Note: the PDK is modified. The flow below ran on ASAP7 with modified .lib files, in which the cells' delays, pin capacitances and power were randomly rescaled. The results are therefore not those of the original ASAP7. The other PDK files (.lef, .gds, wire RC) are unchanged.

[config.mk]
export PLATFORM = asap7
export DESIGN_NAME = instr_fetch_unit
export DESIGN_NICKNAME = d
export VERILOG_FILES = /design/src/rtl/ifetch_pkg.sv /design/src/rtl/ifetch_skid_fifo.sv /design/src/rtl/instr_fetch_unit.sv
export SDC_FILE = /design/constraint.sdc
export NUM_CORES = 1
export LEC_CHECK = 0
export BC_NLDM_LIB_FILES = /design/modified/asap7sc7p5t_AO_RVT_FF_nldm_211120.lib /design/modified/asap7sc7p5t_INVBUF_RVT_FF_nldm_220122.lib /design/modified/asap7sc7p5t_OA_RVT_FF_nldm_211120.lib /design/modified/asap7sc7p5t_SIMPLE_RVT_FF_nldm_211120.lib /design/modified/asap7sc7p5t_SEQ_RVT_FF_nldm_220123.lib
export BUFFER_PORTS_ARGS = -buffer_cell BUFx2_ASAP7_75t_R
export CAP_MARGIN = 15
export CELL_PAD_IN_SITES_DETAIL_PLACEMENT = 1
export CELL_PAD_IN_SITES_GLOBAL_PLACEMENT = 2
export CORE_MARGIN = 2
export CORE_UTILIZATION = 41
export CORNER = BC
export CTS_CLUSTER_SIZE = 24
export DETAILED_ROUTE_END_ITERATION = 10
export HOLD_SLACK_MARGIN = 15.0
export PLACE_DENSITY = 0.95
export SYNTH_ARGS = -nofsm -noshare
export SYNTH_HDL_FRONTEND = slang
export SYNTH_SLANG_ARGS = --single-unit
[constraint.sdc]
# times in ps, capacitances in fF
create_clock -name clk -period 293 [get_ports clk]
set_clock_uncertainty 20 [all_clocks]
set_input_delay 14.65 -clock clk [delete_from_list [all_inputs] [get_ports clk]]
set_output_delay 14.65 -clock clk [all_outputs]
set_load 2 [all_outputs]
[src/rtl/ifetch_pkg.sv]
// ifetch_pkg: shared types and constants for the instruction fetch front-end.
//   PC_W      - PC / instruction-memory address width
//   INSTR_W   - instruction word width
//   MEM_LAST  - highest fetchable address (halt point when IFETCH_HALT_EN is defined)
//   OP_BEQ    - branch-equal opcode, shared with decode
//   fetch_entry_t - {pc, instr} pair carried from fetch to decode
//   state_t   - fetch FSM states
package ifetch_pkg;

  localparam int unsigned PC_W    = 8;
  localparam int unsigned INSTR_W = 16;

  localparam logic [PC_W-1:0] MEM_LAST = 8'hFF;
  localparam logic [2:0]      OP_BEQ   = 3'b100;

  typedef struct packed {
    logic [PC_W-1:0]    pc;
    logic [INSTR_W-1:0] instr;
  } fetch_entry_t;

  typedef enum logic [1:0] {
    RUN,
    STALL,
    HALT
  } state_t;

endpackage

[src/rtl/ifetch_skid_fifo.sv]
// ifetch_skid_fifo: 2-entry FIFO of fetch_entry_t that absorbs decode stalls.
// Ports:
//   clk, reset        - clock, asynchronous active-high reset
//   push, push_data   - write an entry at the end of the cycle
//   pop               - remove the head entry (ignored when empty)
//   flush             - discard all entries; wins over push and pop
//   count             - number of valid entries (0..2)
//   head, head_valid  - oldest entry and its valid flag
module ifetch_skid_fifo
  import ifetch_pkg::*;
(
  input  logic         clk,
  input  logic         reset,
  input  logic         push,
  input  fetch_entry_t push_data,
  input  logic         pop,
  input  logic         flush,
  output logic [1:0]   count,
  output fetch_entry_t head,
  output logic         head_valid
);

  fetch_entry_t mem [2];
  logic         rd_ptr;
  logic         wr_ptr;
  logic         do_push;
  logic         do_pop;

  assign do_pop     = pop & (count != 2'd0);
  // A push into a full FIFO is only accepted when the head leaves in the same cycle.
  assign do_push    = push & ((count != 2'd2) | do_pop);
  assign head       = mem[rd_ptr];
  assign head_valid = (count != 2'd0);

  always_ff @(posedge clk or posedge reset) begin
    if (reset) begin
      count  <= 2'd0;
      rd_ptr <= 1'b0;
      wr_ptr <= 1'b0;
      for (int i = 0; i < 2; i++) begin
        mem[i] <= '0;
      end
    end else if (flush) begin
      count  <= 2'd0;
      rd_ptr <= 1'b0;
      wr_ptr <= 1'b0;
    end else begin
      if (do_push) begin
        mem[wr_ptr] <= push_data;
        wr_ptr      <= ~wr_ptr;
      end
      if (do_pop) begin
        rd_ptr <= ~rd_ptr;
      end
      count <= count + 2'(do_push) - 2'(do_pop);
    end
  end

endmodule

[src/rtl/instr_fetch_unit.sv]
// instr_fetch_unit: initiator side of the synchronous-read instruction memory port.
// Presents imem_pc every cycle, captures imem_rd one cycle later and hands {pc, instr}
// to decode through a 2-entry skid FIFO with a valid/ready handshake.
// Ports:
//   clk, reset                  - clock, asynchronous active-high reset
//   imem_pc                     - registered address to instruction memory
//   imem_rd                     - memory read data for last cycle's address
//   instr_valid/instr_ready     - handshake toward decode
//   instr, instr_pc             - head instruction word and its address
//   redirect_valid/redirect_pc  - one-cycle pulse restarting fetch at redirect_pc
//   halted                      - fetch stopped at MEM_LAST
// Build option: define IFETCH_HALT_EN to stop fetch after MEM_LAST and enter HALT;
// otherwise the PC wraps modulo 2**PC_W and halted is tied low.
module instr_fetch_unit
  import ifetch_pkg::*;
(
  input  logic               clk,
  input  logic               reset,
  output logic [PC_W-1:0]    imem_pc,
  input  logic [INSTR_W-1:0] imem_rd,
  output logic               instr_valid,
  input  logic               instr_ready,
  output logic [INSTR_W-1:0] instr,
  output logic [PC_W-1:0]    instr_pc,
  input  logic               redirect_valid,
  input  logic [PC_W-1:0]    redirect_pc,
  output logic               halted
);

  localparam logic [PC_W-1:0] PC_ONE = 1;

  state_t          state;
  logic            inflight;   // address presented last cycle is wanted
  logic [PC_W-1:0] prev_pc;    // address presented last cycle
  logic [1:0]      count;
  logic [2:0]      occ;
  logic            deq;
  logic            issue;
  fetch_entry_t    push_entry;
  fetch_entry_t    head;
  logic            head_valid;

`ifdef IFETCH_HALT_EN
  logic last_issued;           // MEM_LAST has been issued; no further fetches
`endif

  assign deq         = instr_valid & instr_ready;
  assign instr_valid = head_valid;
  assign instr       = head.instr;
  assign instr_pc    = head.pc;

  assign push_entry.pc    = prev_pc;
  assign push_entry.instr = imem_rd;

  // Entries that will occupy the FIFO after this cycle if nothing new is issued.
  always_comb begin
    occ   = 3'(count) + 3'(inflight) - 3'(deq);
    issue = (occ < 3'd2) && (state != HALT);
`ifdef IFETCH_HALT_EN
    issue = issue && !last_issued;
`endif
  end

  // Redirect flushes the FIFO; the same flush discards any return arriving this cycle.
  ifetch_skid_fifo u_fifo (
    .clk        (clk),
    .reset      (reset),
    .push       (inflight),
    .push_data  (push_entry),
    .pop        (deq),
    .flush      (redirect_valid),
    .count      (count),
    .head       (head),
    .head_valid (head_valid)
  );

  always_ff @(posedge clk or posedge reset) begin
    if (reset) begin
      state    <= RUN;
      imem_pc  <= '0;
      inflight <= 1'b0;
      prev_pc  <= '0;
`ifdef IFETCH_HALT_EN
      last_issued <= 1'b0;
      halted      <= 1'b0;
`endif
    end else begin
      prev_pc <= imem_pc;
      if (redirect_valid) begin
        // Clearing inflight kills the return of the address presented this cycle.
        imem_pc  <= redirect_pc;
        inflight <= 1'b0;
        state    <= RUN;
`ifdef IFETCH_HALT_EN
        last_issued <= 1'b0;
        halted      <= 1'b0;
`endif
      end else begin
        unique case (state)
          RUN, STALL: begin
            if (issue) begin
              inflight <= 1'b1;
              state    <= RUN;
`ifdef IFETCH_HALT_EN
              if (imem_pc == MEM_LAST) begin
                last_issued <= 1'b1;
              end else begin
                imem_pc <= imem_pc + PC_ONE;
              end
`else
              imem_pc <= imem_pc + PC_ONE;
`endif
            end else begin
              inflight <= 1'b0;
              state    <= STALL;
`ifdef IFETCH_HALT_EN
              if (last_issued && (count == 2'd0) && !inflight) begin
                state  <= HALT;
                halted <= 1'b1;
              end
`endif
            end
          end
          HALT: begin
            inflight <= 1'b0;
          end
          default: begin
            state <= RUN;
          end
        endcase
      end
    end
  end

`ifndef IFETCH_HALT_EN
  assign halted = 1'b0;
`endif

endmodule

[asap7_excerpts/config.mk]
# Some lines of asap7/config.mk
# A value set with ?= is a default, which the design's own settings replace.
export DONT_USE_CELLS          = *x1p*_ASAP7* *xp*_ASAP7*
export DONT_USE_CELLS          += SDF* ICG*
export MIN_ROUTING_LAYER       ?= M2
export MIN_CLK_ROUTING_LAYER   ?= M4
export MAX_ROUTING_LAYER       ?= M7
[asap7_excerpts/tech.lef]
# Some lines of asap7/lef/asap7_tech_1x_201209.lef
LAYER M1
  TYPE ROUTING ;
  DIRECTION VERTICAL ;
  PITCH 0.036 ;
  WIDTH 0.018 ;
END M1
LAYER M2
  TYPE ROUTING ;
  DIRECTION HORIZONTAL ;
  WIDTH 0.018 ;
  PITCH 0.045 0.036 ;
END M2
LAYER M3
  TYPE ROUTING ;
  DIRECTION VERTICAL ;
  PITCH 0.036 ;
  WIDTH 0.018 ;
END M3
LAYER M4
  TYPE ROUTING ;
  DIRECTION HORIZONTAL ;
  PITCH 0.048 ;
  WIDTH 0.024 ;
END M4
LAYER M5
  TYPE ROUTING ;
  DIRECTION VERTICAL ;
  PITCH 0.048 ;
  WIDTH 0.024 ;
END M5
LAYER M6
  TYPE ROUTING ;
  DIRECTION HORIZONTAL ;
  PITCH 0.064 ;
  WIDTH 0.032 ;
END M6
LAYER M7
  TYPE ROUTING ;
  DIRECTION VERTICAL ;
  PITCH 0.064 ;
  WIDTH 0.032 ;
  TYPE ROUTING ;
  DIRECTION VERTICAL ;
END M7
# Some lines of asap7/lef/asap7sc7p5t_28_R_1x_220121a.lef
SITE asap7sc7p5t
  CLASS CORE ;
  SIZE 0.054 BY 0.270 ;
END asap7sc7p5t
[asap7_excerpts/setRC.tcl]
# Some lines of asap7/setRC.tcl
# kohm/um and fF/um, for estimates until the routed wires are extracted.
set_layer_rc -layer M2 -resistance 4.62311E-02 -capacitance 1.84542E-01
set_layer_rc -layer M3 -resistance 3.63251E-02 -capacitance 1.53955E-01
set_layer_rc -layer M4 -resistance 2.03083E-02 -capacitance 1.89434E-01
set_layer_rc -layer M5 -resistance 1.93005E-02 -capacitance 1.71593E-01
set_layer_rc -layer M6 -resistance 1.18619E-02 -capacitance 1.76146E-01
set_layer_rc -layer M7 -resistance 1.25311E-02 -capacitance 1.47030E-01
set_wire_rc -signal -resistance 3.23151E-02 -capacitance 1.73323E-01
set_wire_rc -clock -resistance 5.13971E-02 -capacitance 1.44549E-01
[asap7_excerpts/modified/cells.lib]
/* Modified .lib (not the original ASAP7 values) */
/* Excerpt of the modified library that the flow read. It holds, for a selection of cell families,
   the type with the most total area after synthesis of run 1. Some cells of the worst setup path
   after layout of run 1 are included. Some of that path's arcs have their delay table, with only
   the index points near the path's slews and loads. Of an arc's conditions, only those that set its
   delay on the path are kept. The other tables are samples, cut to their first index points. Units
   and nominal conditions, the same in each file, are given once. Other cells, attributes and tables
   are omitted. */
/* /design/modified/asap7sc7p5t_AO_RVT_FF_nldm_211120.lib (modified) */
library (asap7sc7p5t_AO_RVT_FF_nldm_211120) {
  delay_model : table_lookup;
  capacitive_load_unit (1,ff);
  leakage_power_unit : "1pW";
  time_unit : "1ps";
  voltage_unit : "1V";
  nom_voltage : 0.77;
  lu_table_template (delay_template_7x7_x1) {
    variable_1 : input_net_transition;
    variable_2 : total_output_net_capacitance;
  }
  cell (AO31x2_ASAP7_75t_R) {
    area : 0.23328;
    leakage_power () {
      value : 185.67;
    }
    pin (Y) {
      direction : output;
      function : "(A1 * A2 * A3) + (B)";
      max_capacitance : 92.16;
      timing () {
        related_pin : "A1";
        timing_sense : positive_unate;
        timing_type : combinational;
        cell_rise (delay_template_7x7_x1) {
          index_1 ("5, 10");
          index_2 ("1.44, 2.88, 5.76");
          values ( \
            "10.4479, 12.1838, 15.1646", \
            "11.3978, 13.134, 16.0718" \
          );
        }
      }
    }
    pin (A1) {
      direction : input;
      capacitance : 1.05112;
    }
    pin (A2) {
      direction : input;
      capacitance : 0.984019;
    }
    pin (A3) {
      direction : input;
      capacitance : 0.97546;
    }
    pin (B) {
      direction : input;
      capacitance : 0.846575;
    }
  }
}
/* /design/modified/asap7sc7p5t_INVBUF_RVT_FF_nldm_220122.lib (modified) */
library (asap7sc7p5t_INVBUF_RVT_FF_nldm_211120) {
  lu_table_template (delay_template_7x7_x1) {
    variable_1 : input_net_transition;
    variable_2 : total_output_net_capacitance;
  }
  cell (BUFx2_ASAP7_75t_R) {
    area : 0.0729;
    leakage_power () {
      value : 86.9786;
    }
    pin (Y) {
      direction : output;
      function : "A";
      max_capacitance : 92.16;
      timing () {
        related_pin : "A";
        timing_sense : positive_unate;
        timing_type : combinational;
        cell_rise (delay_template_7x7_x1) {
          index_1 ("5, 10, 20");
          index_2 ("1.44, 2.88");
          values ( \
            "8.9831, 10.6021", \
            "10.0625, 11.6773", \
            "11.9754, 13.5801" \
          );
        }
      }
    }
    pin (A) {
      direction : input;
      capacitance : 0.455863;
    }
  }
  cell (BUFx6f_ASAP7_75t_R) {
    area : 0.1458;
    pin (Y) {
      direction : output;
      function : "A";
      max_capacitance : 184.32;
      timing () {
        related_pin : "A";
        timing_sense : positive_unate;
        timing_type : combinational;
        cell_fall (delay_template_7x7_x1) {
          index_1 ("20, 40, 80");
          index_2 ("11.52, 23.04, 46.08");
          values ( \
            "14.5565, 17.9511, 24.439", \
            "17.7982, 21.266, 27.7766", \
            "22.3883, 25.9774, 32.5119" \
          );
        }
      }
    }
    pin (A) {
      direction : input;
      capacitance : 1.0532;
    }
  }
  cell (INVx1_ASAP7_75t_R) {
    area : 0.04374;
    leakage_power () {
      value : 45.9888;
    }
    pin (Y) {
      direction : output;
      function : "!A";
      max_capacitance : 46.08;
      timing () {
        related_pin : "A";
        timing_sense : negative_unate;
        timing_type : combinational;
        cell_rise (delay_template_7x7_x1) {
          index_1 ("5, 10");
          index_2 ("0.72, 1.44");
          values ( \
            "2.62551, 3.62383", \
            "3.37267, 4.47393" \
          );
        }
      }
    }
    pin (A) {
      direction : input;
      capacitance : 0.546973;
    }
  }
}
/* /design/modified/asap7sc7p5t_OA_RVT_FF_nldm_211120.lib (modified) */
library (asap7sc7p5t_OA_RVT_FF_nldm_211120) {
  lu_table_template (delay_template_7x7_x1) {
    variable_1 : input_net_transition;
    variable_2 : total_output_net_capacitance;
  }
  power_lut_template (power_template_7x7_x1) {
    variable_1 : input_transition_time;
    variable_2 : total_output_net_capacitance;
  }
  cell (OA21x2_ASAP7_75t_R) {
    area : 0.10206;
    leakage_power () {
      value : 156.279;
    }
    pin (Y) {
      direction : output;
      function : "(A1 * B) + (A2 * B)";
      max_capacitance : 92.16;
      timing () {
        related_pin : "B";
        timing_sense : positive_unate;
        timing_type : combinational;
        when : "(A1 * !A2)";
        cell_rise (delay_template_7x7_x1) {
          index_1 ("10, 20");
          index_2 ("1.44, 2.88");
          values ( \
            "15.5962, 17.9161", \
            "17.2278, 19.5443" \
          );
        }
      }
      internal_power () {
        related_pin : "B";
        when : "(!A1 * A2)";
        rise_power (power_template_7x7_x1) {
          index_1 ("5, 10");
          index_2 ("1.44, 2.88");
          values ( \
            "0.302907, 0.316925", \
            "0.294676, 0.307764" \
          );
        }
      }
    }
    pin (A1) {
      direction : input;
      capacitance : 0.575072;
    }
    pin (A2) {
      direction : input;
      capacitance : 0.603096;
    }
    pin (B) {
      direction : input;
      capacitance : 0.591779;
    }
  }
}
/* /design/modified/asap7sc7p5t_SIMPLE_RVT_FF_nldm_211120.lib (modified) */
library (asap7sc7p5t_SIMPLE_RVT_FF_nldm_250407) {
  lu_table_template (delay_template_7x7) {
    variable_1 : input_net_transition;
    variable_2 : total_output_net_capacitance;
  }
  power_lut_template (power_template_7x7) {
    variable_1 : input_transition_time;
    variable_2 : total_output_net_capacitance;
  }
  cell (AND4x1_ASAP7_75t_R) {
    area : 0.10206;
    cell_leakage_power : 61.4575;
    leakage_power () {
      value : 61.4575;
    }
    pin (Y) {
      direction : output;
      function : "(A * B * C * D)";
      max_capacitance : 46.08;
      timing () {
        related_pin : "A";
        timing_sense : positive_unate;
        timing_type : combinational;
        cell_rise (delay_template_7x7) {
          index_1 ("5, 10");
          index_2 ("0.72, 1.44");
          values ( \
            "11.2302, 12.9326", \
            "11.9132, 13.6148" \
          );
        }
      }
    }
    pin (A) {
      direction : input;
      capacitance : 0.539224;
    }
    pin (B) {
      direction : input;
      capacitance : 0.503364;
    }
    pin (C) {
      direction : input;
      capacitance : 0.501931;
    }
    pin (D) {
      direction : input;
      capacitance : 0.516646;
    }
  }
  cell (NAND2x1_ASAP7_75t_R) {
    area : 0.08748;
    cell_leakage_power : 105.883;
    leakage_power () {
      value : 105.883;
    }
    pin (Y) {
      direction : output;
      function : "(!A) + (!B)";
      max_capacitance : 46.08;
      timing () {
        related_pin : "A";
        timing_sense : negative_unate;
        timing_type : combinational;
        cell_rise (delay_template_7x7) {
          index_1 ("20, 40, 80, 160");
          index_2 ("0.72, 1.44, 2.88");
          values ( \
            "8.8519, 10.5774, 13.5101", \
            "11.8746, 14.0923, 17.9134", \
            "16.2915, 19.2004, 24.2331", \
            "22.9863, 26.8469, 33.4726" \
          );
        }
      }
    }
    pin (A) {
      direction : input;
      capacitance : 1.24083;
    }
    pin (B) {
      direction : input;
      capacitance : 1.24263;
    }
  }
  cell (NOR2x1_ASAP7_75t_R) {
    area : 0.08748;
    cell_leakage_power : 45.4142;
    leakage_power () {
      value : 45.4142;
    }
    pin (Y) {
      direction : output;
      function : "(!A * !B)";
      max_capacitance : 46.08;
      timing () {
        related_pin : "A";
        timing_sense : negative_unate;
        timing_type : combinational;
        cell_rise (delay_template_7x7) {
          index_1 ("5, 10, 20");
          index_2 ("0.72, 1.44, 2.88");
          values ( \
            "4.53052, 5.7919, 8.25898", \
            "5.3443, 6.64594, 9.12536", \
            "6.39271, 7.94462, 10.6997" \
          );
        }
      }
    }
    pin (A) {
      direction : input;
      capacitance : 0.904235;
    }
    pin (B) {
      direction : input;
      capacitance : 0.916478;
    }
  }
  cell (OR4x1_ASAP7_75t_R) {
    area : 0.10206;
    cell_leakage_power : 77.8507;
    leakage_power () {
      value : 77.8507;
    }
    pin (Y) {
      direction : output;
      function : "(A) + (B) + (C) + (D)";
      max_capacitance : 46.08;
      timing () {
        related_pin : "A";
        timing_sense : positive_unate;
        timing_type : combinational;
        cell_rise (delay_template_7x7) {
          index_1 ("5, 10, 20");
          index_2 ("0.72, 1.44");
          values ( \
            "9.26357, 11.1763", \
            "10.5872, 12.5022", \
            "12.4117, 14.3649" \
          );
        }
      }
      internal_power () {
        related_pin : "D";
        rise_power (power_template_7x7) {
          index_1 ("5, 10");
          index_2 ("0.72, 1.44");
          values ( \
            "0.374746, 0.386947", \
            "0.3715, 0.383903" \
          );
        }
      }
    }
    pin (A) {
      direction : input;
      capacitance : 0.597806;
    }
    pin (B) {
      direction : input;
      capacitance : 0.558417;
    }
    pin (C) {
      direction : input;
      capacitance : 0.557224;
    }
    pin (D) {
      direction : input;
      capacitance : 0.573703;
    }
  }
  cell (TIEHIx1_ASAP7_75t_R) {
    area : 0.04374;
    cell_leakage_power : 1.60861;
    leakage_power () {
      value : 1.60861;
    }
    pin (H) {
      direction : output;
      function : "1";
    }
  }
  cell (XNOR2x2_ASAP7_75t_R) {
    area : 0.16038;
    cell_leakage_power : 321.079;
    leakage_power () {
      value : 321.079;
    }
    pin (Y) {
      direction : output;
      function : "(A * B) + (!A * !B)";
      max_capacitance : 92.16;
      timing () {
        related_pin : "A";
        timing_sense : non_unate;
        timing_type : combinational;
        cell_rise (delay_template_7x7) {
          index_1 ("5, 10, 20");
          index_2 ("1.44, 2.88, 5.76");
          values ( \
            "10.1603, 11.2713, 13.266", \
            "10.7264, 11.8401, 13.8328", \
            "11.7173, 12.8296, 14.8274" \
          );
        }
      }
    }
    pin (A) {
      direction : input;
      capacitance : 0.887437;
    }
    pin (B) {
      direction : input;
      capacitance : 0.831759;
    }
  }
}
/* /design/modified/asap7sc7p5t_SEQ_RVT_FF_nldm_220123.lib (modified) */
library (asap7sc7p5t_SEQ_RVT_FF_nldm_220123) {
  lu_table_template (delay_template_7x7) {
    variable_1 : input_net_transition;
    variable_2 : total_output_net_capacitance;
  }
  power_lut_template (passive_power_template_7x1) {
    variable_1 : input_transition_time;
  }
  cell (DFFASRHQNx1_ASAP7_75t_R) {
    area : 0.37908;
    leakage_power () {
      value : 263.126;
    }
    pin (QN) {
      direction : output;
      function : "IQN";
      max_capacitance : 46.08;
      timing () {
        related_pin : "CLK";
        timing_sense : non_unate;
        timing_type : rising_edge;
        cell_fall (delay_template_7x7) {
          index_1 ("10, 20, 40");
          index_2 ("5.76, 11.52, 23.04");
          values ( \
            "50.3947, 63.9103, 88.017", \
            "52.8351, 66.3484, 90.4504", \
            "56.4416, 69.9631, 94.0948" \
          );
        }
      }
    }
    pin (CLK) {
      direction : input;
      capacitance : 0.538373;
      internal_power () {
        when : "(!D * !RESETN * !SETN * !QN)";
        rise_power (passive_power_template_7x1) {
          index_1 ("5, 10, 20");
          values ( \
            "0.3345, 0.32966, 0.324972" \
          );
        }
      }
    }
    pin (D) {
      direction : input;
      capacitance : 0.667069;
    }
    pin (RESETN) {
      direction : input;
      capacitance : 0.859113;
    }
    pin (SETN) {
      direction : input;
      capacitance : 1.24597;
    }
    ff (IQN,IQNN) {
      clear : "!SETN";
      clocked_on : "CLK";
      next_state : "!D";
      preset : "!RESETN";
    }
  }
}
The following results are with the modified .lib, not the original.
Use of the excerpt's cells after synthesis of run 1
Cells by type
  DFFASRHQNx1: count 69, area 26.157 um2
  OA21x2: count 68, area 6.940 um2
  OR4x1: count 45, area 4.593 um2
  INVx1: count 64, area 2.799 um2
  NAND2x1: count 28, area 2.449 um2
  BUFx2: count 33, area 2.406 um2
  AO31x2: count 6, area 1.400 um2
  AND4x1: count 8, area 0.816 um2
  NOR2x1: count 2, area 0.175 um2
  XNOR2x2: count 1, area 0.160 um2
  TIEHIx1: count 1, area 0.044 um2
  types not in the excerpt (14): count 47, area 4.884 um2
  all cells: count 372, area 52.823 um2

Cell delays on the worst setup path of the routed design of run 1
Loads are pin plus wire capacitance. Wire resistance can move a delay away from a plain table lookup.
Start of the path
  path type: reg2out
  clock arrival at the launching flip-flop: 30.6 ps
Arcs
  DFFASRHQNx1: arc CLK to QN, transitions rise to fall, input wire delay 0.0 ps, input transition 11.6 ps, output load 14.54 fF, arc delay 70.0 ps, arrival at the output 100.6 ps
  BUFx6f: arc A to Y, transitions fall to fall, input wire delay 1.2 ps, input transition 74.4 ps, output load 39.17 fF, arc delay 24.8 ps, arrival at the output 126.5 ps
  NAND2x1: arc A to Y, transitions fall to rise, input wire delay 12.5 ps, input transition 47.7 ps, output load 0.65 fF, arc delay 12.5 ps, arrival at the output 151.5 ps
  OA21x2: arc B to Y, transitions rise to rise, input wire delay 0.0 ps, input transition 12.7 ps, output load 0.68 fF, arc delay 14.8 ps, arrival at the output 166.3 ps
  BUFx2: arc A to Y, transitions rise to rise, input wire delay 0.1 ps, input transition 6.8 ps, output load 2.29 fF, arc delay 10.2 ps, arrival at the output 176.6 ps
At the end point
  arrival: 176.9 ps
  data required time: 258.3 ps
  path slack: 81.4 ps

The following results are with the modified .lib, not the original.
==> results by stage, run 1 <==
Run status:
- The run finished with clean final reports.

Yosys:
- Averaged over all synthesized cells, the footprint is 0.1420 um^2.
- The count of yosys warnings during synthesis is 1.
- The share of Yosys cell area claimed by the top area cell type is 0.4952.
- Of all flip-flops after synthesis, the portion carrying an async set or reset was 1.000.
- For this run, the register share of the synthesized area comes to 0.4952.
- Synthesis inferred 69 register bits.
- Summing every instance area after synthesis gives 52.82 um^2.
- The synthesized instance count is 372.
- The synthesized netlist contains 25 unique library cells.
- Sorting the synthesized cells by how often they occur yields DFFASRHQNx1_ASAP7_75t_R, OA21x2_ASAP7_75t_R, INVx1_ASAP7_75t_R.
- After synthesis, the cell types taking the most area are DFFASRHQNx1_ASAP7_75t_R, OA21x2_ASAP7_75t_R, OR4x1_ASAP7_75t_R.
- The largest area contributor in the netlist is DFFASRHQNx1_ASAP7_75t_R.
- The dominant register cell in the synthesized netlist is DFFASRHQNx1_ASAP7_75t_R.
- The most numerous cell in the Yosys netlist is DFFASRHQNx1_ASAP7_75t_R.

Floorplan:
- The initial cell density of the core is 0.4228.
- The core region is 124.9 um^2.
- The cell row count is 41.
- The die is 15.35 um wide.
- In this run the count of I/O pins placed on the die edge is 62.
- The die is 15.35 um tall.
- The overall die area is 235.6 um^2.

Clock tree:
- The clock passes through at most 2 buffers.
- The H-tree was split into 3 levels.
- The master cell of the clock root buffer is BUFx4_ASAP7_75t_R.
- Buffers inserted during clock tree synthesis total 9.
- After clock tree synthesis, the clock-pin slew on the worst setup and hold paths is 13 ps.
- TritonCTS built the clock tree.
- The tree built by TritonCTS fans out to 69 sinks.
- For the worst-skew pair, the clock arrives at the later sink with an insertion delay of 31 ps.

Cells and area:
- The number of diodes is 0.
- The post-route core utilization is 0.5879.
- Of the cells placed in the final design, the portion with a size suffix greater than 1 is 0.5031.
- After routing the design area is 73.45 um^2.
- The count of nets after finishing is 668.
- The layout overhead on the synthesized area is 39.06%.

Job:
- The tool flagged a number of max-cap violations equal to 0.

Drt:
- The routed layout has 4588 vias.
- After detailed routing, the average wire length per cell comes to 1.999 um.
- The detailed-routing iteration count for the pre-antenna-repair pass is 4.
- The violation count after the first detailed-routing iteration is 102.
- The count of nets left with antenna violations once routing finished came out at 0.
- The mean number of vias per cell is 6.320.
- For this run, design rule violations remaining after detail routing come to 0.
- The detailed-route wire length is 1.451 mm.

Place:
- At the end of routability-driven placement, the weighted congestion stood at 0.5306.
- Once placement finished, the instance area stood at 60.57 um^2.
- The count of buffers from port buffering is 60.
- The half-perimeter wire length of the detailed placement result is 792.5 um.

Timing:
- Setup repair after global routing left no endpoint under its margin.
- The minimum clock period after layout is 211.6 ps.
- The number of setup violations in the final report is 0.
- The relative max-transition margin is 0.4683.
- Based on the critical path, the design can be clocked at up to 4727 MHz.
- The final number of max-transition violations was 0.
- The final hold violation count is 0.
- The transition time of the tightest slew-check pin is 170.1 ps.
- Of the available clock period, the critical path in the final layout requires 0.7220.
- The summed negative setup slack over all endpoints is 0 ps.

Worst setup path:
- The kind of launch point of the worst setup path is a flop.
- The worst setup path is of the flop to primary output kind.
- Along the worst path, the maximum fanout reaches 37.
- The data required time at the worst endpoint is 258 ps.
- The data arrival time of the critical path is 177 ps.
- The worst setup path is captured at a primary output.

Power and ir drop:
- The clock network fraction of design power is 0.192.
- The worst-case IR drop observed on VDD is 8.059 mV.
- The power per unit of standard cell area is 17280 nW/um^2.
- For this design the static power due to leakage is 42.94 nW.
- The fraction of power spent switching nets is 0.3022.
- The share of total power dissipated in sequential elements is 0.392.
- The share of total power dissipated in combinational logic is 0.415.
- The analysis attributes to net switching a power of 0.0003835 W.
- The cell-internal power is 0.0008857 W.

Global route:
- The via count of the first global-routing pass is 4304.
- The global routing usage summed across all routing layers is 0.07025.
- The total overflow left after global routing is 0.
- Entering global routing, the biggest net connects 70 pins.
- The first-pass GRT wire length is 2.128 mm.

Min path:
- The path class of the tightest hold or removal check is input pin to async pin.
==> per-stage QoR <==
step	total power, W	worst slack (ps)	hold slack [ps]	cells
5_1_grt	0.001310	71.57	14.53	726
2_1_floorplan	0.0008436	125.0	-7.476	440
3_5_place_dp	0.0009328	107.3	1.453	553
3_3_place_gp	0.0009261	111.3	1.337	553
6_report	0.001269	81.44	0.1563	726
4_1_cts	0.001238	89.42	-7.410	682
==> power by group through the flow <==
stage          Sequential [W]  Clock [W]  Combinational, W
4_1_cts              0.000499   0.000245          0.000494
2_1_floorplan        0.000496          0          0.000347
3_3_place_gp         0.000504          0          0.000422
5_1_grt              0.000503   0.000257          0.000550
3_5_place_dp         0.000506          0          0.000427
6_report             0.000498   0.000244          0.000527
==> per-layer routing <==
layer | global-route usage | vias to the layer above | routed length, um
M7 | 0 | - | 0
M4 | 0.02540 | 45 | 125
M1 | - | 1714 | -
M6 | 0 | 0 | 0
M5 | 0.01645 | 0 | 41
M3 | 0.1602 | 243 | 796
M2 | 0.1369 | 2586 | 487
==> registers in the layout, summed over array words and instances, names as in the netlist <==
| signal | count |
|---|---|
| u_fifo.count | 2 |
| prev_pc | 8 |
| imem_pc | 8 |
| u_fifo.rd_ptr | 1 |
| inflight | 1 |
| u_fifo.mem | 48 |
| u_fifo.wr_ptr | 1 |
==> critical path, cell delays in order (launching register included) <==
cell                     delay [ps]
DFFASRHQNx1_ASAP7_75t_R          70
BUFx6f_ASAP7_75t_R               25
NAND2x1_ASAP7_75t_R              13
OA21x2_ASAP7_75t_R               15
BUFx2_ASAP7_75t_R                10
==> final timing paths <==
kind | start | end | slack, ps | cells after the start
setup / recovery | u_fifo.rd_ptr$_DFFE_PP0P_ | instr[14] | 81 | 4
hold / removal | reset | imem_pc[5]$_DFFE_PP0P_ | 0.2 | 6
setup reg to reg | u_fifo.count[0]$_DFF_PP0_ | u_fifo.mem[0]$_DFFE_PP0P_ | 97 | 5
hold reg to reg | u_fifo.mem[44]$_DFFE_PP0P_ | u_fifo.mem[44]$_DFFE_PP0P_ | 13 | 1
max in group asynchronous | reset | u_fifo.mem[43]$_DFFE_PP0P_ | 201 | 6
min in group clk | u_fifo.mem[44]$_DFFE_PP0P_ | u_fifo.mem[44]$_DFFE_PP0P_ | 13 | 1
==> placed cells by master (no fill, tap or decap) <==
cell	instances
INVx2_ASAP7_75t_R	1
AO21x1_ASAP7_75t_R	6
AOI211x1_ASAP7_75t_R	1
NOR3x1_ASAP7_75t_R	1
INVx3_ASAP7_75t_R	1
INVx5_ASAP7_75t_R	1
AOI21x1_ASAP7_75t_R	10
OA21x2_ASAP7_75t_R	68
AND3x1_ASAP7_75t_R	5
TIELOx1_ASAP7_75t_R	1
AND4x1_ASAP7_75t_R	8
NOR2x1_ASAP7_75t_R	2
INVx1_ASAP7_75t_R	65
BUFx3_ASAP7_75t_R	3
AOI22x1_ASAP7_75t_R	1
INVx4_ASAP7_75t_R	2
AO31x2_ASAP7_75t_R	6
AO221x1_ASAP7_75t_R	1
OA211x2_ASAP7_75t_R	2
OR2x2_ASAP7_75t_R	2
OR4x1_ASAP7_75t_R	45
TIEHIx1_ASAP7_75t_R	69
XNOR2x2_ASAP7_75t_R	1
BUFx6f_ASAP7_75t_R	1
AND2x2_ASAP7_75t_R	8
NAND2x1_ASAP7_75t_R	28
OA31x2_ASAP7_75t_R	1
BUFx4_ASAP7_75t_R	9
DFFASRHQNx1_ASAP7_75t_R	69
OR3x1_ASAP7_75t_R	6
BUFx2_ASAP7_75t_R	218
OAI21x1_ASAP7_75t_R	2
==> cells by family (layout without fill, tap and decap cells) <==
logic type,count (synthesis),count (layout),synth area share
buffers and inverters,97,301,0.09854
AOI/OAI and AO/OA,98,98,0.2117
DFF,69,69,0.4952
and+or+nand+nor,105,105,0.1899
other,2,70,0.001656
xor gates and xnor gates,1,1,0.003036
==> area by class of cell <==
type / instances / area, um^2
flip-flops and latches: 69 / 26.16
clock inverters: 6 / 0.4520
repair buffers: 222 / 16.30
inverters: 64 / 2.799
fillers: 976 / 51.48
well taps: 82 / 2.391
multi-input cells: 204 / 21.37
tie cells: 70 / 3.062
clock buffers: 9 / 0.9185
==> what timing repair did <==
| item | in CTS | in global routing |
|---|---|---|
| gates resized for setup | 0 | 0 |
| hold buffers | 114 | 44 |
| endpoints found under the hold margin | 125 | 27 |
| setup buffers | 0 | 0 |
Power figures use the tool's default switching activity.
==> run 2, diff against run 1 <==
CORE_UTILIZATION = 38   (was 41)
PLACE_DENSITY = 0.9   (was 0.95)
clock period = 222 ps   (was 293 ps; I/O delays follow)
The following results are with the modified .lib, not the original.
==> results by stage, run 2 (synthesis results as in run 1) <==
Drt:
- The via count of the routed design is 4585.
- The detailed-routing iteration count for the pre-antenna-repair pass is 5.
- In this run, the number of DRC markers left after iteration 0 of detailed routing was 100.
- The mean number of vias per cell is 6.073.
- The total DRC errors in the routed layout is 0.
- The wire length per cell is 1.959 um.
- The number of nets still failing antenna checks after routing is 0.
- The detailed router put a total of 508 um of wire on M2.
- The detailed-route wire length is 1.479 mm.
- The sum of M4 wire segment lengths after detailed routing is 139 um.
- The M3 wire length is 793 um.

Clock tree:
- For the worst-skew pair, the clock arrives at the later sink with an insertion delay of 31 ps.
- The master cell of the clock root buffer is BUFx4_ASAP7_75t_R.
- After clock tree synthesis, the clock-pin slew on the worst setup and hold paths is 12 ps.
- TritonCTS built the clock tree.
- No sink is reached through more buffers than the 2 on the longest clock path.
- The maximum level of the CTS H-tree is 3.
- The number of clock sinks is 69.
- The number of buffers added for setup after CTS is 0.
- Post-CTS repair changed the size of 0 cells.
- TritonCTS created 9 clock buffers.

Timing:
- The final hold violation count was 0.
- Derived from the worst setup path, the maximum achievable clock frequency is 5027 MHz.
- Measured against its own limit, the worst slew margin works out to 0.4437.
- The minimum clock period after layout is 198.9 ps.
- Setup violations remaining at the end of the flow were counted as 0.
- The summed negative setup slack over all endpoints is 0 ps.
- The worst setup margin is 23.07 ps.
- The final number of max-transition violations is 0.
- The final critical-path share of the clock period is 0.8961.
- The transition time of the tightest slew-check pin is 178.0 ps.
- Setup repair after global routing left no endpoint under its margin.

Cells and area:
- The register containing the most flip-flops in the final layout is u_fifo.mem.
- Leaving out fill and tap cells, the most frequent cell in the layout is BUFx2_ASAP7_75t_R.
- In the layout the commonest cells are BUFx2_ASAP7_75t_R, DFFASRHQNx1_ASAP7_75t_R, TIEHIx1_ASAP7_75t_R, INVx1_ASAP7_75t_R, OA21x2_ASAP7_75t_R.
- The repair_antennas step left the layout with diodes totalling 0.
- From synthesis to final layout, the design area changed by 42.67%.
- The filler cells instantiated in the layout total 1056.
- The count of nets after finishing is 692.
- The sequential cells in the finished layout cover a total of 26.16 um^2.
- The area of the multi-input gates is 21.37 um^2.
- The largest registers in the layout are u_fifo.mem: 48 flops, imem_pc: 8 flops, prev_pc: 8 flops.
- The proportion of layout cells with a drive suffix above 1 is 0.5172.
- The number of flip-flops in the largest register is 48.

Power and ir drop:
- Across the VDD grid, the largest voltage drop is 6.676 mV.
- Power comes to 0.001680 W.
- Dividing total power by cell area gives a power density of 22300 nW/um^2.
- The standby leakage power is 44.28 nW.

Global route:
- The global routing usage summed across all routing layers is 0.06636.
- The via count of the first global-routing pass is 4263.
- Global routing finished with a remaining overflow of 0.
- The first global-routing pass estimated 2.119 mm of wire.
- The pin count of the biggest net entering global routing is 70.

Worst setup path:
- The worst-path maximum fanout is 24.
- For the worst setup path, the data required time is 221 ps.
- The critical path endpoint category is a flop.
- The kind of launch point of the worst setup path is a flop.
- The critical path is of the flop to flop type.
- For the worst setup path, the data arrival time is 198 ps.

Place:
- The pre-CTS worst setup slack is 36.74 ps.
- The final RePlAce weighted congestion is 0.5347.
- After legalization and detailed placement, the total HPWL measured 831.8 um.
- The count of buffers added on input and output ports is 60.

Floorplan:
- The cell row count is 43.
- The top-level port count is 62.
- The initial utilization of the core area, before any placement, comes to 0.3883.
- The floorplan step set the die width to 15.79 um.
- The area of the core is 136.0 um^2.
- The floorplan step defined a die boundary enclosing 249.3 um^2.
- The die height is 15.79 um.

Job:
- The max capacitance violation total is 0.

Min path:
- In this run the worst hold path is classified as flop to flop.

Run status:
- The flow ran to the end, and the final reports show no timing, DRC or antenna violations.
-- run 2: cell count changes in the layout (fill, tap and decap cells not counted) --
cell / previous run / this run
INVx2_ASAP7_75t_R: 1 / 2
BUFx3_ASAP7_75t_R: 3 / 7
INVx5_ASAP7_75t_R: 1 / 0
INVx4_ASAP7_75t_R: 2 / 0
INVx1_ASAP7_75t_R: 65 / 68
BUFx2_ASAP7_75t_R: 218 / 237
BUFx6f_ASAP7_75t_R: 1 / 2
-- run 2: where the power goes --
part           switching, W  total, W  internal (W)
combinational      0.000268  0.000715      0.000447
sequential        0.0000651  0.000658      0.000593
clock              0.000167  0.000308      0.000141
-- run 2: layout make-up --
type	instances	share of cell area
clock inverters	7	0.004837
inverters	64	0.03714
multi-input cells	204	0.2836
repair buffers	246	0.2412
flip-flops and latches	69	0.3471
well taps	86	0.03328
clock buffers	9	0.01219
tie cells	70	0.04063
-- run 2: worst paths after layout --
path | startpoint | end | slack, ps | cells past startpoint
hold reg to reg | imem_pc[3]$_DFFE_PP0P_ | prev_pc[3]$_DFF_PP0_ | 14 | 1
hold / removal | imem_pc[3]$_DFFE_PP0P_ | prev_pc[3]$_DFF_PP0_ | 14 | 1
min in group asynchronous | reset | prev_pc[7]$_DFF_PP0_ | 29 | 7
max in group asynchronous | reset | u_fifo.mem[12]$_DFFE_PP0P_ | 114 | 7
setup reg to reg | u_fifo.count[0]$_DFF_PP0_ | u_fifo.mem[12]$_DFFE_PP0P_ | 23 | 5
setup / recovery | u_fifo.count[0]$_DFF_PP0_ | u_fifo.mem[12]$_DFFE_PP0P_ | 23 | 5
-- run 2: repair_timing --
action | in CTS | in global routing
setup endpoints to repair | 0 | 0
hold buffers | 116 | 61
endpoints found under the hold margin | 132 | 36
-- run 2: through the flow --
step	std cells	cell area [um^2]	util	hold slack, ps
5_1_grt	755	75.36	0.5540	15.17
6_report	755	75.36	0.5540	14.26
4_1_cts	694	70.92	0.5213	-11.43
2_1_floorplan	440	55.80	-	-11.03
3_5_place_dp	562	61.18	0.4497	-2.163
3_3_place_gp	562	61.18	0.4497	-2.307
-- run 2: metal layers --
layer  GRT usage  vias to the layer above  share of wire
M1             -                     1763              -
M6             0                        0              0
M4       0.02571                       33          0.094
M2        0.1331                     2551           0.34
M5       0.02115                        0          0.026
M3        0.1425                      238           0.54
M7             0                        -              0
-- run 2: worst max-delay path: stages, from the launching register on --
cell and delay [ps]:
DFFASRHQNx1_ASAP7_75t_R 52, INVx1_ASAP7_75t_R 9, OA31x2_ASAP7_75t_R 28, AND3x1_ASAP7_75t_R 40
OA21x2_ASAP7_75t_R 24, BUFx2_ASAP7_75t_R 9
==> run 3, diff against run 2 <==
CORE_UTILIZATION = 29   (was 38)
PLACE_DENSITY = 0.74   (was 0.9)
The following results are with the modified .lib, not the original.
==> results by stage, run 3 (synthesis results as in run 1) <==
Place:
- The half-perimeter wire length of the detailed placement result is 879.2 um.
- The count of buffers from port buffering is 60.
- The pre-CTS worst setup slack is 43.71 ps.
- The final RePlAce weighted congestion is 0.5490.
- The cell count after placement is 577.

Worst setup path:
- STA classifies the critical path endpoint as a flop.
- Of all nets on the critical path, the largest fanout is 17.
- Data on the critical path is required at its endpoint by 222 ps.
- In this design, the stage delay of the slowest critical-path cell is 52 ps.
- STA classifies the critical path startpoint as a flop.
- The slowest cell on the critical path is DFFASRHQNx1_ASAP7_75t_R.
- For the worst setup path, the data arrival time is 190 ps.
- The signal on the critical path passes through INVx1 -> OA31x2 -> AND3x1 -> BUFx3 -> OA21x2 -> BUFx2.
- The critical path in this run is classified as flop to flop.

Power and ir drop:
- The power per unit of standard cell area is 22150 nW/um^2.
- Summed over all cells, the static leakage comes to 44.56 nW.
- The total power is 0.001688 W.
- Across the VDD grid, the largest voltage drop is 4.482 mV.

Timing:
- Setup repair after global routing left no endpoint under its margin.
- The final critical-path share of the clock period is 0.8574.
- The worst setup margin is 31.66 ps.
- The final hold violation count is 0.
- Setup violations remaining at the end of the flow were counted as 0.
- The summed negative setup slack over all endpoints is 0 ps.
- The transition time of the tightest slew-check pin is 80.52 ps.
- The relative max-transition margin is 0.7484.
- The final number of max-transition violations is 0.
- The minimum clock period after layout is 190.3 ps.
- For this run, the top clock speed supported by timing is 5254 MHz.

Floorplan:
- After floorplanning, the core was divided into 49 placement rows.
- The die covers 306.1 um^2.
- The initial utilization of the core area, before any placement, comes to 0.2981.
- During I/O placement, the number of pins put on the boundary was 62.
- The area of the core is 177.2 um^2.
- From bottom edge to top edge, the die measures 17.50 um.
- The die is 17.50 um wide.

Global route:
- The first global-routing pass estimated 2.115 mm of wire.
- The via count of the first global-routing pass is 4246.
- The residual overflow from global routing is 0.
- Across every metal layer, demand over resource in global routing totals 0.05396.
- Entering global routing, the biggest net connects 35 pins.

Drt:
- The detailed-route wire length is 1.441 mm.
- The detailed-routing iteration count for the pre-antenna-repair pass is 2.
- The total DRC errors in the routed layout is 0.
- After detailed routing, the average wire length per cell comes to 1.879 um.
- For this block, the via count after detailed routing is 4562.
- The mean number of vias per cell is 5.948.
- In this run, the number of DRC markers left after iteration 0 of detailed routing was 121.
- The number of nets still failing antenna checks after routing is 0.

Clock tree:
- The number of clock sinks is 69.
- The H-tree was split into 3 levels.
- The clock-pin slew on the worst setup and hold paths is 13 ps.
- The clock reaches the later pin of the worst-skew pair after 32 ps.
- The deepest clock path buffer count is 2.
- TritonCTS built the clock tree.
- TritonCTS created 9 clock buffers.
- The master cell of the clock root buffer is BUFx4_ASAP7_75t_R.

Cells and area:
- In the final layout, the registers with the most flip-flops are u_fifo.mem: 48 flops, imem_pc: 8 flops, prev_pc: 8 flops.
- The register containing the most flip-flops in the final layout is u_fifo.mem.
- The register cell area after layout is 26.16 um^2.
- The number of non-filler instances in the completed layout is 767.
- For this run, the post-layout net count is 693.
- The top cell types in the final layout, fill and taps aside, are BUFx2_ASAP7_75t_R, DFFASRHQNx1_ASAP7_75t_R, TIEHIx1_ASAP7_75t_R, OA21x2_ASAP7_75t_R, INVx1_ASAP7_75t_R.
- The number of diodes is 0.
- The proportion of layout cells with a drive suffix above 1 is 0.5217.
- The library cell used most frequently in the layout, excluding fill and tap cells, is BUFx2_ASAP7_75t_R.
- The number of fill cells in the layout is 1215.
- The register with the most flip-flops in the layout has 48 of them.
- In the final layout, the multi-input gates occupy 21.37 um^2.
- The layout overhead on the synthesized area is 44.22%.

Min path:
- The path class of the tightest hold or removal check is flop to flop.

Job:
- The tool flagged a number of max-cap violations equal to 0.

Run status:
- The run finished with clean final reports.
[run 3: cell types whose count changed in the layout (fill, tap and decap cells not counted)]
cell,change
INVx1_ASAP7_75t_R,-3
BUFx2_ASAP7_75t_R,-2
BUFx3_ASAP7_75t_R,+2
BUFx6f_ASAP7_75t_R,+1
CKINVDCx5p33_ASAP7_75t_R,+1
INVx2_ASAP7_75t_R,-1
INVx3_ASAP7_75t_R,+1
INVx4_ASAP7_75t_R,+1
[run 3: critical path: cells and delay by family (launching register included)]
family | cells | cell delay [ps]
AOI/OAI and AO/OA | 2 | 44
DFF | 1 | 52
buffers and inverters | 3 | 36
and+or+nand+nor | 1 | 21
[run 3: power breakdown]
group	internal [W]	switching [W]	total (W)
sequential	0.000591	0.0000630	0.000654
clock	0.000148	0.000179	0.000326
combinational	0.000442	0.000265	0.000707
[run 3: per-layer routing]
metal	track usage	vias to the layer above	part of all wire	routed length [um]
M1	-	1764	-	-
M2	0.1161	2551	0.38	553
M3	0.1095	211	0.51	735
M4	0.02113	36	0.080	116
M5	0.01608	0	0.024	35
M6	0	0	0	0
M7	0	-	0	0
[run 3: layout make-up]
cell class	count	share of cell area
well taps	98	0.03751
multi-input cells	204	0.2806
repair buffers	247	0.2410
clock buffers	9	0.01206
tie cells	70	0.04019
clock inverters	6	0.008612
inverters	64	0.03675
flip-flops and latches	69	0.3433
[run 3: final timing paths]
path	from	end	slack (ps)	cells past startpoint
max	u_fifo.count[0]$_DFF_PP0_	u_fifo.mem[11]$_DFFE_PP0P_	32	6
min	u_fifo.mem[40]$_DFFE_PP0P_	u_fifo.mem[40]$_DFFE_PP0P_	13	1
max reg2reg	u_fifo.count[0]$_DFF_PP0_	u_fifo.mem[11]$_DFFE_PP0P_	32	6
min reg2reg	u_fifo.mem[40]$_DFFE_PP0P_	u_fifo.mem[40]$_DFFE_PP0P_	13	1
max in group asynchronous	reset	prev_pc[2]$_DFF_PP0_	142	9
min in group asynchronous	reset	prev_pc[6]$_DFF_PP0_	14	9
[run 3: stage by stage]
stage	instance area (um^2)	util	hold slack, ps
finish	76.18	0.4300	13.25
global route	76.18	0.4300	15.52
CTS	72.32	0.4082	-10.98
detailed placement	61.85	0.3491	-2.110
global placement	61.85	0.3491	-2.268
floorplan	55.80	-	-11.03
[run 3: timing repair]
item,4_1_cts,5_1_grt
hold buffers,122,53
hold endpoints to repair,129,27
gates resized for setup,0,0
setup buffers,0,0
